**src/rtl/alu_pkg.sv**
```systemverilog
// Shared ALU constants: carry-lookahead group width and the group-count helper
// used to size the adder's lookahead network.
package alu_pkg;

    localparam int CLA_GROUP = 4;

    function automatic int cla_groups(input int n);
        return n / CLA_GROUP;
    endfunction

endpackage

```
**src/rtl/n_adder_cla4.sv**
```systemverilog
// 4-bit carry-lookahead group: local sum bits plus group generate/propagate.
// G and P never depend on c_in, so the group-level lookahead above has no loop.
module cla4 (
    input  logic [3:0] a,
    input  logic [3:0] b,
    input  logic       c_in,
    output logic [3:0] s,
    output logic       G,
    output logic       P
);

    logic [3:0] g;
    logic [3:0] p;
    logic [3:0] c;

    assign g = a & b;
    assign p = a ^ b;

    assign c[0] = c_in;
    assign c[1] = g[0] | (p[0] & c_in);
    assign c[2] = g[1] | (p[1] & g[0]) | (p[1] & p[0] & c_in);
    assign c[3] = g[2] | (p[2] & g[1]) | (p[2] & p[1] & g[0])
                | (p[2] & p[1] & p[0] & c_in);

    assign s = p ^ c;

    assign G = g[3] | (p[3] & g[2]) | (p[3] & p[2] & g[1]) | (p[3] & p[2] & p[1] & g[0]);
    assign P = &p;

endmodule

```
**src/rtl/n_adder.sv**
```systemverilog
// N-bit adder built from cla4 groups joined by a group-level carry lookahead,
// with combinational sum/flags and a registered copy for pipeline use.
module n_adder
    import alu_pkg::*;
#(
    parameter int N = 32
) (
    input  logic         clk,
    input  logic         rst_n,
    input  logic [N-1:0] a,
    input  logic [N-1:0] b,
    input  logic         cin,
    output logic [N-1:0] s,
    output logic         cout,
    output logic         ovf,
    output logic [N-1:0] s_q,
    output logic         cout_q,
    output logic         ovf_q
);

    localparam int GROUPS = cla_groups(N);

    if ((N % CLA_GROUP) != 0 || N < CLA_GROUP) begin : g_bad_width
        $fatal(1, "n_adder: N must be a multiple of 4 and at least 4");
    end

    logic [GROUPS-1:0] grp_g;
    logic [GROUPS-1:0] grp_p;
    logic [GROUPS:0]   grp_c;
    logic              la_carry;
    logic              la_prop;
    logic              c_msb;

    for (genvar k = 0; k < GROUPS; k++) begin : g_grp
        cla4 u_cla4 (
            .a    (a[4*k +: 4]),
            .b    (b[4*k +: 4]),
            .c_in (grp_c[k]),
            .s    (s[4*k +: 4]),
            .G    (grp_g[k]),
            .P    (grp_p[k])
        );
    end

    // Each group carry is a flat sum of products over all lower groups and cin,
    // so no carry waits on the one below it.
    always_comb begin
        // NOTE: every variable gets a default first so no path leaves one unassigned and infers a latch.
        grp_c    = '0;
        la_carry = 1'b0;
        la_prop  = 1'b0;
        grp_c[0] = cin;
        for (int k = 0; k < GROUPS; k++) begin
            la_carry = grp_g[k];
            la_prop  = grp_p[k];
            for (int j = k - 1; j >= 0; j--) begin
                la_carry = la_carry | (la_prop & grp_g[j]);
                la_prop  = la_prop & grp_p[j];
            end
            grp_c[k+1] = la_carry | (la_prop & cin);
        end
    end

    // Carry into the MSB recovered from its sum bit: s = a ^ b ^ c.
    assign c_msb = s[N-1] ^ a[N-1] ^ b[N-1];
    assign cout  = grp_c[GROUPS];
    assign ovf   = c_msb ^ cout;

    always_ff @(posedge clk) begin
        // NOTE: sequential state uses non-blocking assignments so all registers update together at the edge.
        if (!rst_n) begin
            s_q    <= '0;
            cout_q <= 1'b0;
            ovf_q  <= 1'b0;
        end else begin
            s_q    <= s;
            cout_q <= cout;
            ovf_q  <= ovf;
        end
    end

endmodule

```
**config.mk**
```make
export PLATFORM = asap7
export DESIGN_NAME = n_adder
export DESIGN_NICKNAME = d
export VERILOG_FILES = /design/src/rtl/alu_pkg.sv /design/src/rtl/n_adder_cla4.sv /design/src/rtl/n_adder.sv
export SDC_FILE = /design/constraint.sdc
export NUM_CORES = 1
export LEC_CHECK = 0
export BUFFER_PORTS_ARGS = -buffer_cell BUFx2_ASAP7_75t_R
export CAP_MARGIN = 20
export CORE_MARGIN = 1
export CORE_UTILIZATION = 50
export CORNER = WC
export CTS_CLUSTER_SIZE = 40
export DETAILED_ROUTE_END_ITERATION = 6
export MAX_ROUTING_LAYER = M5
export PLACE_DENSITY = 0.91
export SLEW_MARGIN = 20
export SYNTH_ARGS = -nofsm -noshare
export SYNTH_HDL_FRONTEND = slang
export SYNTH_HIERARCHICAL = 1
export SYNTH_MINIMUM_KEEP_SIZE = 0
export SYNTH_SLANG_ARGS = --single-unit
```
**constraint.sdc**
```tcl
# times in ps, capacitances in fF
create_clock -name clk -period 1200 [get_ports clk]
set_clock_uncertainty 15 [all_clocks]
set_input_delay 240 -clock clk [delete_from_list [all_inputs] [get_ports clk]]
set_output_delay 240 -clock clk [all_outputs]
set_load 5 [all_outputs]
```
==> impl_metrics.sql, run 1 <==
INSERT INTO impl_metrics (metric_group, metric, value, unit) VALUES
('clock_tree', 'tritoncts.num_buffers', '5', ''),
('worst_setup_path', 'critical-path-top-delay-family', 'compound AO/OA/AOI/OAI gates', ''),
('cells_and_area', 'final_nets', '531', ''),
('logic_synthesis', 'cell_count_after_synthesis', '316', ''),
('logic_synthesis', 'syn_avg_cell_area', '0.125', 'um^2'),
('clock_tree', 'numClockSinks', '34', ''),
('drt', 'detail_route.vias_per_cell', '5.77', ''),
('worst_setup_path', 'cp_max_fo', '3', ''),
('worst_setup_path', 'setup.worst_path.end_class', 'primary output', ''),
('pwr', 'total_leakage_power', '584', 'nW'),
('logic_synthesis', 'post_synth_main_area_contributors', 'DFFHQNx1 25%, XOR2x2 20%, AND2x2 11%', ''),
('logic_synthesis', 'synth.top_cell.area_share', '25.0', '%'),
('timing', 'timing.final.setup_violations', '0', ''),
('floorplan', 'placement_rows', '32', ''),
('worst_setup_path', 'crit_path_frequent_cell', 'AO21x1', ''),
('cells_and_area', 'area.growth.synth_to_final', '30.6', '%'),
('logic_synthesis', 'synth-warning-count', '40', ''),
('drt', 'drt_pre_antenna_iters', '3', ''),
('clock_tree', 'tritoncts', 'done', ''),
('drt', 'dr_drc_count', '0', ''),
('timing', 'timing.max_slew.rel_slack', '50.4', '%'),
('cells_and_area', 'antenna-diode-count', '0', ''),
('global_routing', 'grt_overflow', '0', ''),
('cells_and_area', 'mostFrequentLayoutCell', 'BUFx2', ''),
('timing', 'fin_crit_sh', '98.0', '%'),
('place', 'portBuffers', '134', ''),
('logic_synthesis', 'synth_register_bits', '34', ''),
('clock_tree', 'ctsLongestPathBuffers', '2', ''),
('logic_synthesis', 'synth.distinct_cells', '20', ''),
('worst_setup_path', 'crit_arrival', '921', 'ps'),
('cells_and_area', 'final_cells', '521', ''),
('place', 'place.gp.congestion', '0.591', ''),
('worst_setup_path', 'slowest_stage', 'XNOR2x2', ''),
('drt', 'avgRoutedWirePerCell', '1.58', 'um'),
('worst_setup_path', 'critical_path.n_buffers_inverters', '2', ''),
('logic_synthesis', 'seq_area_frac_synth', '25.0', '%'),
('drt', 'detailroute.wirelength.m3', '405', 'um'),
('floorplan', 'die_area', '119', 'um^2'),
('timing', 'max_freq', '850', 'MHz'),
('clock_tree', 'root_buffer', 'BUFx2', ''),
('pwr', 'vdd_drop_max', '0.688', 'mV'),
('logic_synthesis', 'synth_top_cell_by_area', 'DFFHQNx1', ''),
('pwr', 'power.density_cell_area', '2220', 'mW/mm^2'),
('logic_synthesis', 'synth_area', '39.6', 'um^2'),
('timing', 'hold_viol_final', '0', ''),
('run', 'max-cap-violations', '0', ''),
('clock_tree', 'cts.reportedPaths.clkPinSlew', '49', 'ps'),
('place', 'placed_cells', '512', ''),
('drt', 'route.vias.total', '3004', ''),
('global_routing', 'grt_pass1_wl', '1360', 'um'),
('cells_and_area', 'layout.cells.most_common_list', '144 x BUFx2, 58 x INVx1, 49 x XOR2x2, 49 x AND2x2, 34 x DFFHQNx1', ''),
('floorplan', 'floorplan.initialDensity', '51.8', '%'),
('worst_setup_path', 'required', '945', 'ps'),
('timing', 'tightestPinTransition', '159', 'ps'),
('floorplan', 'die_width', '10.9', 'um'),
('global_routing', 'grt_start_max_net_pins', '35', ''),
('drt', 'wire_length_on_m4', '64', 'um'),
('worst_hold_path', 'worst_hold_path_type', 'in -> reg', ''),
('cells_and_area', 'drive_above_1_share', '68.1', '%'),
('place', 'place_hpwl', '746', 'um'),
('run_status', 'run_status', 'finished, final reports clean', ''),
('drt', 'antenna_left', '0', ''),
('floorplan', 'design.portCount', '135', ''),
('cells_and_area', 'final.fill_count', '392', ''),
('global_routing', 'track_usage', '11.2', '%'),
('timing', 'grt_setup_unrepaired', 'false', ''),
('global_routing', 'vias_in_the_first_global_route', '3137', ''),
('timing', 'final.setup.tns', '0', 'ps'),
('drt', 'detailedRoute.firstIterationViolations', '19', ''),
('drt', 'drt_wl_total', '825', 'um'),
('worst_setup_path', 'crit_path_cell_trace', 'BUFx2 > AND2x2 > MAJx2 > MAJx2 > MAJx2 > AO21x1 > AO221x1 > AO21x1 > AO21x1 > AO21x1 > OA21x2 > AND3x1 > OR3x1 > XOR2x2 > XNOR2x2 > XNOR2x1 > BUFx3', ''),
('floorplan', 'area_inside_the_core_boundary', '76.5', 'um^2'),
('worst_setup_path', 'critPathMaxStageDelay', '57', 'ps'),
('drt', 'wl_m2', '261', 'um'),
('clock_tree', 'cts-htree-levels', '2', ''),
('logic_synthesis', 'syn-num-nets', '391', ''),
('timing', 'post-route-min-period', '1176', 'ps'),
('timing', 'max_slew_violation_count', '0', ''),
('floorplan', 'floorplan.die.height', '10.9', 'um'),
('worst_setup_path', 'setup.worst_path.class', 'in -> out', ''),
('worst_setup_path', 'start_kind', 'input port', '');
## registers in the layout (all words and copies together), names as in the netlist
signal and cells:
ovf_q 1, s_q 32, cout_q 1
## what timing repair did
| action | CTS | global route |
|---|---|---|
| gates resized for setup | 0 | 1 |
| setup buffers | 0 | 1 |
| hold buffers | 0 | 0 |
| setup endpoints to repair | 0 | 1 |
| hold endpoints to repair | 0 | 0 |
## where the power goes
group / internal [mW] / leakage [nW] / switching, mW
logic: 0.0297 / 474 / 0.0356
clock network: 0.00785 / 11.8 / 0.00830
registers: 0.0317 / 97.9 / 0.000938
## Yosys cell counts
master	instances
OA211x2	8
FAx1	8
INVx1	58
DFFHQNx1	34
XNOR2x2	9
AND4x2	8
BUFx6f	3
XNOR2x1	1
BUFx2	3
AND2x4	1
AO221x1	2
MAJx2	32
NOR2x1	8
OR3x1	8
AND3x1	17
AND4x1	1
AND2x2	49
AO21x1	9
XOR2x2	49
OA21x2	8
## logic make-up after synthesis
| logic type | after synthesis | synth area share, % |
|---|---|---|
| buffers and inverters | 64 | 8.06 |
| AND/OR/NAND/NOR | 92 | 21.1 |
| flip-flops | 34 | 25.0 |
| AO/OA/AOI/OAI | 27 | 7.14 |
| adder cells (fa/ha/maj) | 40 | 14.7 |
| XOR/XNOR | 59 | 23.9 |
## per-stage QoR
stage / area [um^2] / power, mW / utilization (%) / hold WS, ps / setup WS (ps)
after floorplan: 39.6 / 0.0822 / - / 234 / 0.00167
after global placement: 50.9 / 0.0992 / 66.5 / 313 / 19.6
after detailed placement: 50.9 / 0.0999 / 66.5 / 315 / 9.65
after CTS: 51.6 / 0.115 / 67.5 / 224 / 9.35
after global routing: 51.7 / 0.119 / 67.6 / 221 / 4.98
final: 51.7 / 0.115 / 67.6 / 225 / 23.7
## routing by layer
layer | vias up | GRT usage (%) | share of wire (%)
M7 | - | - | 0
M6 | 0 | - | 0
M5 | 0 | 6.32 | 11
M4 | 89 | 3.44 | 7.8
M3 | 188 | 17.5 | 49
M2 | 1468 | 15.0 | 32
M1 | 1259 | - | -
## worst paths after layout
path	startpoint	endpoint	slack [ps]	depth (start not counted)
max	b[8]	ovf	24	17
min	a[24]	s_q[24]	225	4
## final cells by class
class | count | area, um^2 | share of cell area [%]
repair buffers | 139 | 10.1 | 19.6
multi-input cells | 218 | 26.5 | 51.2
clock buffers | 8 | 0.758 | 1.47
flip-flops and latches | 34 | 9.91 | 19.2
well taps | 64 | 1.87 | 3.61
inverters | 58 | 2.54 | 4.91
(Power assumes the default switching activity.)
==> run 2: changes to the inputs <==
--- a/config.mk
+++ b/config.mk
@@ -6,7 +6,6 @@
 export NUM_CORES = 1
 export LEC_CHECK = 0
 export BUFFER_PORTS_ARGS = -buffer_cell BUFx2_ASAP7_75t_R
-export CAP_MARGIN = 20
 export CORE_MARGIN = 1
 export CORE_UTILIZATION = 50
 export CORNER = WC
==> constraint.sdc (replaced) <==
# times in ps, capacitances in fF
create_clock -name clk -period 1310 [get_ports clk]
set_clock_uncertainty 15 [all_clocks]
set_input_delay 262 -clock clk [delete_from_list [all_inputs] [get_ports clk]]
set_output_delay 262 -clock clk [all_outputs]
set_load 5 [all_outputs]
==> impl_metrics.sql, run 2 (same netlist as run 1, synthesis figures left out) <==
INSERT INTO impl_metrics (metric_group, metric, value, unit) VALUES
('run_status', 'run_status', 'finished, final reports clean', ''),
('clock_tree', 'cts.reportedPaths.clkPinSlew', '54', 'ps'),
('place', 'portBuffers', '134', ''),
('clock_tree', 'cts.repair_timing.setup_buffer_count', '0', ''),
('place', 'place.gp.congestion', '0.600', ''),
('global_routing', 'grt_busiest_layer', 'M3', ''),
('clock_tree', 'tritoncts', 'done', ''),
('clock_tree', 'numClockSinks', '34', ''),
('worst_setup_path', 'required', '1033', 'ps'),
('drt', 'detailedRoute.firstIterationViolations', '59', ''),
('clock_tree', 'cts-hold-fix-buffers', '0', ''),
('pwr', 'power.density_cell_area', '2070', 'mW/mm^2'),
('pwr', 'vdd_drop_max', '0.662', 'mV'),
('drt', 'drt_wl_total', '814', 'um'),
('global_routing', 'global_route_m3_utilization', '17.2', '%'),
('drt', 'route.vias.total', '3026', ''),
('clock_tree', 'tritoncts.num_buffers', '5', ''),
('pwr', 'total_leakage_power', '582', 'nW'),
('pwr', 'power.internal', '0.0642', 'mW'),
('place', 'place_hpwl', '733', 'um'),
('floorplan', 'design.portCount', '135', ''),
('floorplan', 'die_width', '10.9', 'um'),
('timing', 'timing.final.setup_violations', '0', ''),
('timing', 'post-route-min-period', '1291', 'ps'),
('cells_and_area', 'largest_register_ff_count', '32', ''),
('drt', 'antenna_left', '0', ''),
('worst_setup_path', 'setup.worst_path.class', 'in -> out', ''),
('drt', 'avgRoutedWirePerCell', '1.58', 'um'),
('cells_and_area', 'antenna-diode-count', '0', ''),
('pwr', 'sequential_cell_fraction_of_total_power', '28.3', '%'),
('cells_and_area', 'mostFrequentLayoutCell', 'BUFx2', ''),
('clock_tree', 'ctsLongestPathBuffers', '2', ''),
('cells_and_area', 'drive_above_1_share', '68.1', '%'),
('cells_and_area', 'final_core_util', '67.2', '%'),
('drt', 'dr_drc_count', '0', ''),
('timing', 'max_freq', '775', 'MHz'),
('floorplan', 'placement_rows', '32', ''),
('timing', 'timing.max_slew.rel_slack', '49.5', '%'),
('global_routing', 'grt_start_max_net_pins', '35', ''),
('pwr', 'switchingPower', '0.0416', 'mW'),
('cells_and_area', 'area.growth.synth_to_final', '29.9', '%'),
('global_routing', 'track_usage', '11.0', '%'),
('pwr', 'power.share.clock', '15.5', '%'),
('timing', 'grt_setup_unrepaired', 'false', ''),
('drt', 'detail_route.vias_per_cell', '5.86', ''),
('worst_setup_path', 'crit_arrival', '1014', 'ps'),
('floorplan', 'die_area', '119', 'um^2'),
('worst_hold_path', 'min_path_cells', '4', ''),
('floorplan', 'floorplan.initialDensity', '51.8', '%'),
('worst_setup_path', 'cp_max_fo', '5', ''),
('timing', 'fin_crit_sh', '98.6', '%'),
('cells_and_area', 'final_nets', '526', ''),
('floorplan', 'floorplan.die.height', '10.9', 'um'),
('cells_and_area', 'biggestRegsByFlops', 's_q (32), cout_q (1), ovf_q (1)', ''),
('timing', 'tightestPinTransition', '162', 'ps'),
('cells_and_area', 'layout.cells.most_common_list', '139 x BUFx2, 58 x INVx1, 49 x XOR2x2, 49 x AND2x2, 34 x DFFHQNx1', ''),
('run', 'max-cap-violations', '0', ''),
('global_routing', 'm2_usage', '15.4', '%'),
('pwr', 'power.combinational.fraction', '56.3', '%'),
('timing', 'max_slew_violation_count', '0', ''),
('worst_setup_path', 'setup.worst_path.end_class', 'primary output', ''),
('pwr', 'switching_share', '39.1', '%'),
('global_routing', 'groute.layer.m4.usage', '3.04', '%'),
('timing', 'hold_viol_final', '0', ''),
('worst_hold_path', 'hold_path_end', 's_q[12]', ''),
('worst_setup_path', 'start_kind', 'input port', ''),
('worst_hold_path', 'hp-start', 'a[12]', ''),
('global_routing', 'grt_overflow', '0', ''),
('global_routing', 'vias_in_the_first_global_route', '3136', ''),
('drt', 'drt_pre_antenna_iters', '3', ''),
('clock_tree', 'cts-htree-levels', '2', ''),
('global_routing', 'grt_pass1_wl', '1340', 'um'),
('clock_tree', 'root_buffer', 'BUFx2', ''),
('worst_hold_path', 'worst_hold_path_type', 'in -> reg', ''),
('timing', 'final.setup.tns', '0', 'ps'),
('cells_and_area', 'regMostFlops', 's_q', ''),
('floorplan', 'area_inside_the_core_boundary', '76.5', 'um^2');
run 2: layer usage:
| metal | wire length [um] | vias to the layer above | part of all wire, % |
|---|---|---|---|
| M7 | 0 | - | 0 |
| M4 | 61 | 82 | 7.5 |
| M2 | 266 | 1507 | 33 |
| M5 | 84 | 0 | 10 |
| M1 | - | 1249 | - |
| M6 | 0 | 0 | 0 |
| M3 | 402 | 188 | 49 |
run 2: final cells by class:
| cell class | instances | area [um^2] |
|---|---|---|
| Clock buffer | 7 | 0.773 |
| Clock inverter | 1 | 0.0729 |
| Fill cell | 391 | 25.1 |
| Inverter | 58 | 2.54 |
| Multi-Input combinational cell | 218 | 26.5 |
| Sequential cell | 34 | 9.91 |
| Tap cell | 64 | 1.87 |
| Timing Repair Buffer | 134 | 9.77 |
run 2: timing repair:
action	in CTS	in global routing
gates resized for setup	0	2
hold endpoints to repair	0	0
setup endpoints to repair	0	1
run 2: worst max-delay path by stage:
stage,start,endpoint,slack [ps],cells after the start
4_1_cts,b[0],ovf,12,17
3_5_place_dp,b[0],ovf,13,17
2_1_floorplan,b[0],ovf,63,17
3_3_place_gp,b[0],ovf,28,17
5_1_grt,b[0],ovf,0.8,17
6_report,b[0],ovf,19,17
run 2: critical path, stage by stage:
cell and delay (ps):
BUFx2 28, AND2x2 34, MAJx2 46, MAJx2 45
MAJx2 42, AO21x1 48, AO221x2 69, AO21x1 47
AO21x2 49, AO21x1 43, OA21x2 31, AND3x1 26
OR3x1 43, XOR2x2 55, XNOR2x2 57, XNOR2x1 36
BUFx2 47
run 2: metrics by stage:
stage	setup WS [ps]	power (mW)	hold slack [ps]	cells	cell area [um^2]
6_report	18.9	0.106	245	516	51.5
5_1_grt	0.802	0.110	240	516	51.5
4_1_cts	11.7	0.107	243	516	51.4
3_5_place_dp	12.8	0.0912	337	508	50.6
3_3_place_gp	27.8	0.0906	335	508	50.6
2_1_floorplan	62.9	0.0753	256	316	39.6
run 2: power groups by stage:
stage | registers [mW] | logic [mW] | clock network (mW)
after floorplan | 0.0310 | 0.0444 | 0
after global routing | 0.0302 | 0.0621 | 0.0176
after detailed placement | 0.0311 | 0.0601 | 0
after CTS | 0.0301 | 0.0602 | 0.0167
final | 0.0300 | 0.0598 | 0.0165
after global placement | 0.0310 | 0.0596 | 0
==> run 3: changes to the inputs <==
--- a/config.mk
+++ b/config.mk
@@ -12,10 +12,8 @@
 export CTS_CLUSTER_SIZE = 40
 export DETAILED_ROUTE_END_ITERATION = 6
 export MAX_ROUTING_LAYER = M5
-export PLACE_DENSITY = 0.91
+export PLACE_DENSITY = 0.9
 export SLEW_MARGIN = 20
 export SYNTH_ARGS = -nofsm -noshare
 export SYNTH_HDL_FRONTEND = slang
-export SYNTH_HIERARCHICAL = 1
-export SYNTH_MINIMUM_KEEP_SIZE = 0
 export SYNTH_SLANG_ARGS = --single-unit
==> impl_metrics.sql, run 3 <==
INSERT INTO impl_metrics (metric_group, metric, value, unit) VALUES
('run_status', 'run_status', 'finished, final reports clean', ''),
('run', 'max-cap-violations', '0', ''),
('cells_and_area', 'final_nets', '539', ''),
('worst_setup_path', 'critical_path.n_buffers_inverters', '2', ''),
('clock_tree', 'cts_repair_resize_count', '0', ''),
('worst_setup_path', 'setup.worst_path.class', 'in -> out', ''),
('clock_tree', 'tritoncts', 'done', ''),
('logic_synthesis', 'synth.top_cell.area_share', '24.1', '%'),
('floorplan', 'floorplan.initialDensity', '51.1', '%'),
('floorplan', 'die_area', '122', 'um^2'),
('timing', 'fin_crit_sh', '78.6', '%'),
('worst_setup_path', 'setup.worst_path.end_class', 'primary output', ''),
('worst_setup_path', 'crit_arrival', '753', 'ps'),
('logic_synthesis', 'ys_async_sr_fraction', '0', '%'),
('clock_tree', 'cts-htree-levels', '2', ''),
('drt', 'wire_length_on_m4', '104', 'um'),
('worst_setup_path', 'cp_max_fo', '5', ''),
('floorplan', 'floorplan.die.height', '11.1', 'um'),
('drt', 'drt_wl_total', '835', 'um'),
('worst_setup_path', 'start_kind', 'input port', ''),
('logic_synthesis', 'post_synth_main_area_contributors', 'DFFHQNx1 24%, XOR2x2 16%, AND2x2 11%', ''),
('cells_and_area', 'drive_above_1_share', '62.3', '%'),
('timing', 'timing.final.setup_violations', '0', ''),
('place', 'place.gp.congestion', '0.610', ''),
('logic_synthesis', 'cell_count_after_synthesis', '329', ''),
('clock_tree', 'ctsLongestPathBuffers', '2', ''),
('cells_and_area', 'biggestRegsByFlops', 's_q (32), cout_q (1), ovf_q (1)', ''),
('global_routing', 'track_usage', '11.1', '%'),
('place', 'portBuffers', '134', ''),
('floorplan', 'design.portCount', '135', ''),
('worst_setup_path', 'crit_path_cell_trace', 'BUFx2 > XOR2x1 > AND4x1 > AO32x1 > AO211x2 > AOI211x1 > OA21x2 > FAx1 > BUFx2', ''),
('timing', 'post-route-min-period', '1030', 'ps'),
('place', 'placedInstanceArea', '52.3', 'um^2'),
('place', 'place_hpwl', '742', 'um'),
('global_routing', 'grt_overflow', '0', ''),
('floorplan', 'area_inside_the_core_boundary', '80.4', 'um^2'),
('cells_and_area', 'mostFrequentLayoutCell', 'BUFx2', ''),
('clock_tree', 'cts.reportedPaths.clkPinSlew', '47', 'ps'),
('timing', 'tightestPinTransition', '166', 'ps'),
('floorplan', 'placement_rows', '33', ''),
('timing', 'whs', '240', 'ps'),
('pwr', 'power.density_cell_area', '1940', 'mW/mm^2'),
('timing', 'final.setup.tns', '0', 'ps'),
('cells_and_area', 'regMostFlops', 's_q', ''),
('logic_synthesis', 'ys.flop_type', 'DFFHQNx1', ''),
('cells_and_area', 'layout.cells.most_common_list', '139 x BUFx2, 60 x INVx1, 50 x AND2x2, 41 x XOR2x2, 34 x DFFHQNx1', ''),
('cells_and_area', 'largest_register_ff_count', '32', ''),
('timing', 'hold_viol_final', '0', ''),
('drt', 'drt_pre_antenna_iters', '4', ''),
('cells_and_area', 'layout.cell_area.non_filler', '52.9', 'um^2'),
('drt', 'dr_drc_count', '0', ''),
('timing', 'timing.max_slew.rel_slack', '48.0', '%'),
('clock_tree', 'cts-hold-fix-buffers', '0', ''),
('clock_tree', 'cts.repair_timing.setup_buffer_count', '0', ''),
('clock_tree', 'tritoncts.num_buffers', '5', ''),
('logic_synthesis', 'post-synth-top-count-cell', 'INVx1', ''),
('logic_synthesis', 'synth_top_cell_by_area', 'DFFHQNx1', ''),
('worst_setup_path', 'critPathMaxStageDelay', '72', 'ps'),
('drt', 'antenna_left', '0', ''),
('global_routing', 'grt_start_max_net_pins', '35', ''),
('drt', 'avgRoutedWirePerCell', '1.58', 'um'),
('global_routing', 'grt_pass1_wl', '1370', 'um'),
('worst_setup_path', 'crit_path_frequent_cell', 'BUFx2', ''),
('logic_synthesis', 'synth.distinct_cells', '36', ''),
('clock_tree', 'root_buffer', 'BUFx2', ''),
('logic_synthesis', 'synth_area', '41.1', 'um^2'),
('pwr', 'vdd_drop_max', '0.602', 'mV'),
('drt', 'detailedRoute.firstIterationViolations', '40', ''),
('timing', 'max_slew_violation_count', '0', ''),
('timing', 'grt_setup_unrepaired', 'false', ''),
('logic_synthesis', 'synth_register_bits', '34', ''),
('logic_synthesis', 'syn-num-nets', '404', ''),
('global_routing', 'vias_in_the_first_global_route', '3293', ''),
('worst_setup_path', 'required', '1033', 'ps'),
('floorplan', 'die_width', '11.1', 'um'),
('logic_synthesis', 'synth_common_cells', '60 x INVx1, 50 x AND2x2, 41 x XOR2x2', ''),
('logic_synthesis', 'syn_avg_cell_area', '0.125', 'um^2'),
('pwr', 'total_leakage_power', '567', 'nW'),
('drt', 'detail_route.vias_per_cell', '5.93', ''),
('drt', 'wl_m2', '264', 'um'),
('timing', 'max_freq', '971', 'MHz'),
('clock_tree', 'numClockSinks', '34', ''),
('worst_hold_path', 'worst_hold_path_type', 'in -> reg', ''),
('drt', 'detailroute.wirelength.m3', '395', 'um'),
('worst_setup_path', 'critical-path-top-delay-family', 'compound AO/OA/AOI/OAI gates', ''),
('drt', 'route.vias.total', '3144', ''),
('cells_and_area', 'area.growth.synth_to_final', '28.7', '%'),
('logic_synthesis', 'synth-warning-count', '1', ''),
('cells_and_area', 'final.fill_count', '416', ''),
('logic_synthesis', 'seq_area_frac_synth', '24.1', '%'),
('cells_and_area', 'antenna-diode-count', '0', ''),
('worst_setup_path', 'slowest_stage', 'FAx1', '');
==> run 3: cell count changes after synthesis, sizes merged, moves of 6 or more <==
cell	delta
NAND2	+13
NOR2	-6
MAJ	-12
AND3	-8
AOI21	+7
OR3	-7
==> run 3: final cells by class <==
cell class	instances	area [um^2]	area share (%)
timing repair buffer	134	9.77	18.5
inverter	60	2.62	4.97
sequential	34	9.91	18.8
multi-input combinational	229	28.1	53.1
tap	66	1.92	3.64
clock inverter	1	0.0729	0.138
clock buffer	6	0.481	0.910
==> run 3: report_power, final <==
group | switching (mW) | leakage (nW) | internal [mW]
Combinational | 0.0331 | 462 | 0.0266
Clock | 0.00809 | 7.66 | 0.00440
Sequential | 0.000863 | 97.9 | 0.0290
==> run 3: path summary, 6_finish.rpt <==
| path | depth (start not counted) | slack (ps) | startpoint | to |
|---|---|---|---|---|
| max | 9 | 280 | b[5] | s[24] |
| min | 3 | 240 | a[1] | s_q[1] |
==> run 3: metrics by stage <==
step           setup WS, ps  power [mW]  util [%]  cells
2_1_floorplan           268      0.0750         -    329
6_report                280       0.103      65.8    530
5_1_grt                 258       0.106      65.8    530
3_5_place_dp            278      0.0915      65.1    523
3_3_place_gp            282      0.0909      65.1    523
4_1_cts                 277       0.103      65.8    530
==> run 3: kinds of logic (layout without fill, tap and decap cells) <==
family	count (synthesis)	in the layout	synth area share, %
compound gates	55	55	16.0
fa+ha+maj	28	28	10.4
buf+inv	66	201	7.49
simple gates	90	90	20.0
xor+xnor	56	56	22.0
flops	34	34	24.1
==> run 3: routing by layer <==
metal  vias to the layer above  global-route usage, %  share of wire [%]
M6                           0                      -                  0
M7                           -                      -                  0
M3                         213                   17.7                 47
M4                          75                   4.34                 12
M1                        1303                      -                  -
M5                           0                   4.71                8.5
M2                        1553                   15.0                 32
==> run 3: worst min-delay path: cells and delay by family <==
| kind | cells | cell delay (ps) |
|---|---|---|
| XOR/XNOR | 1 | 41 |
| buffers and inverters | 1 | 27 |
| AND/OR/NAND/NOR | 1 | 29 |
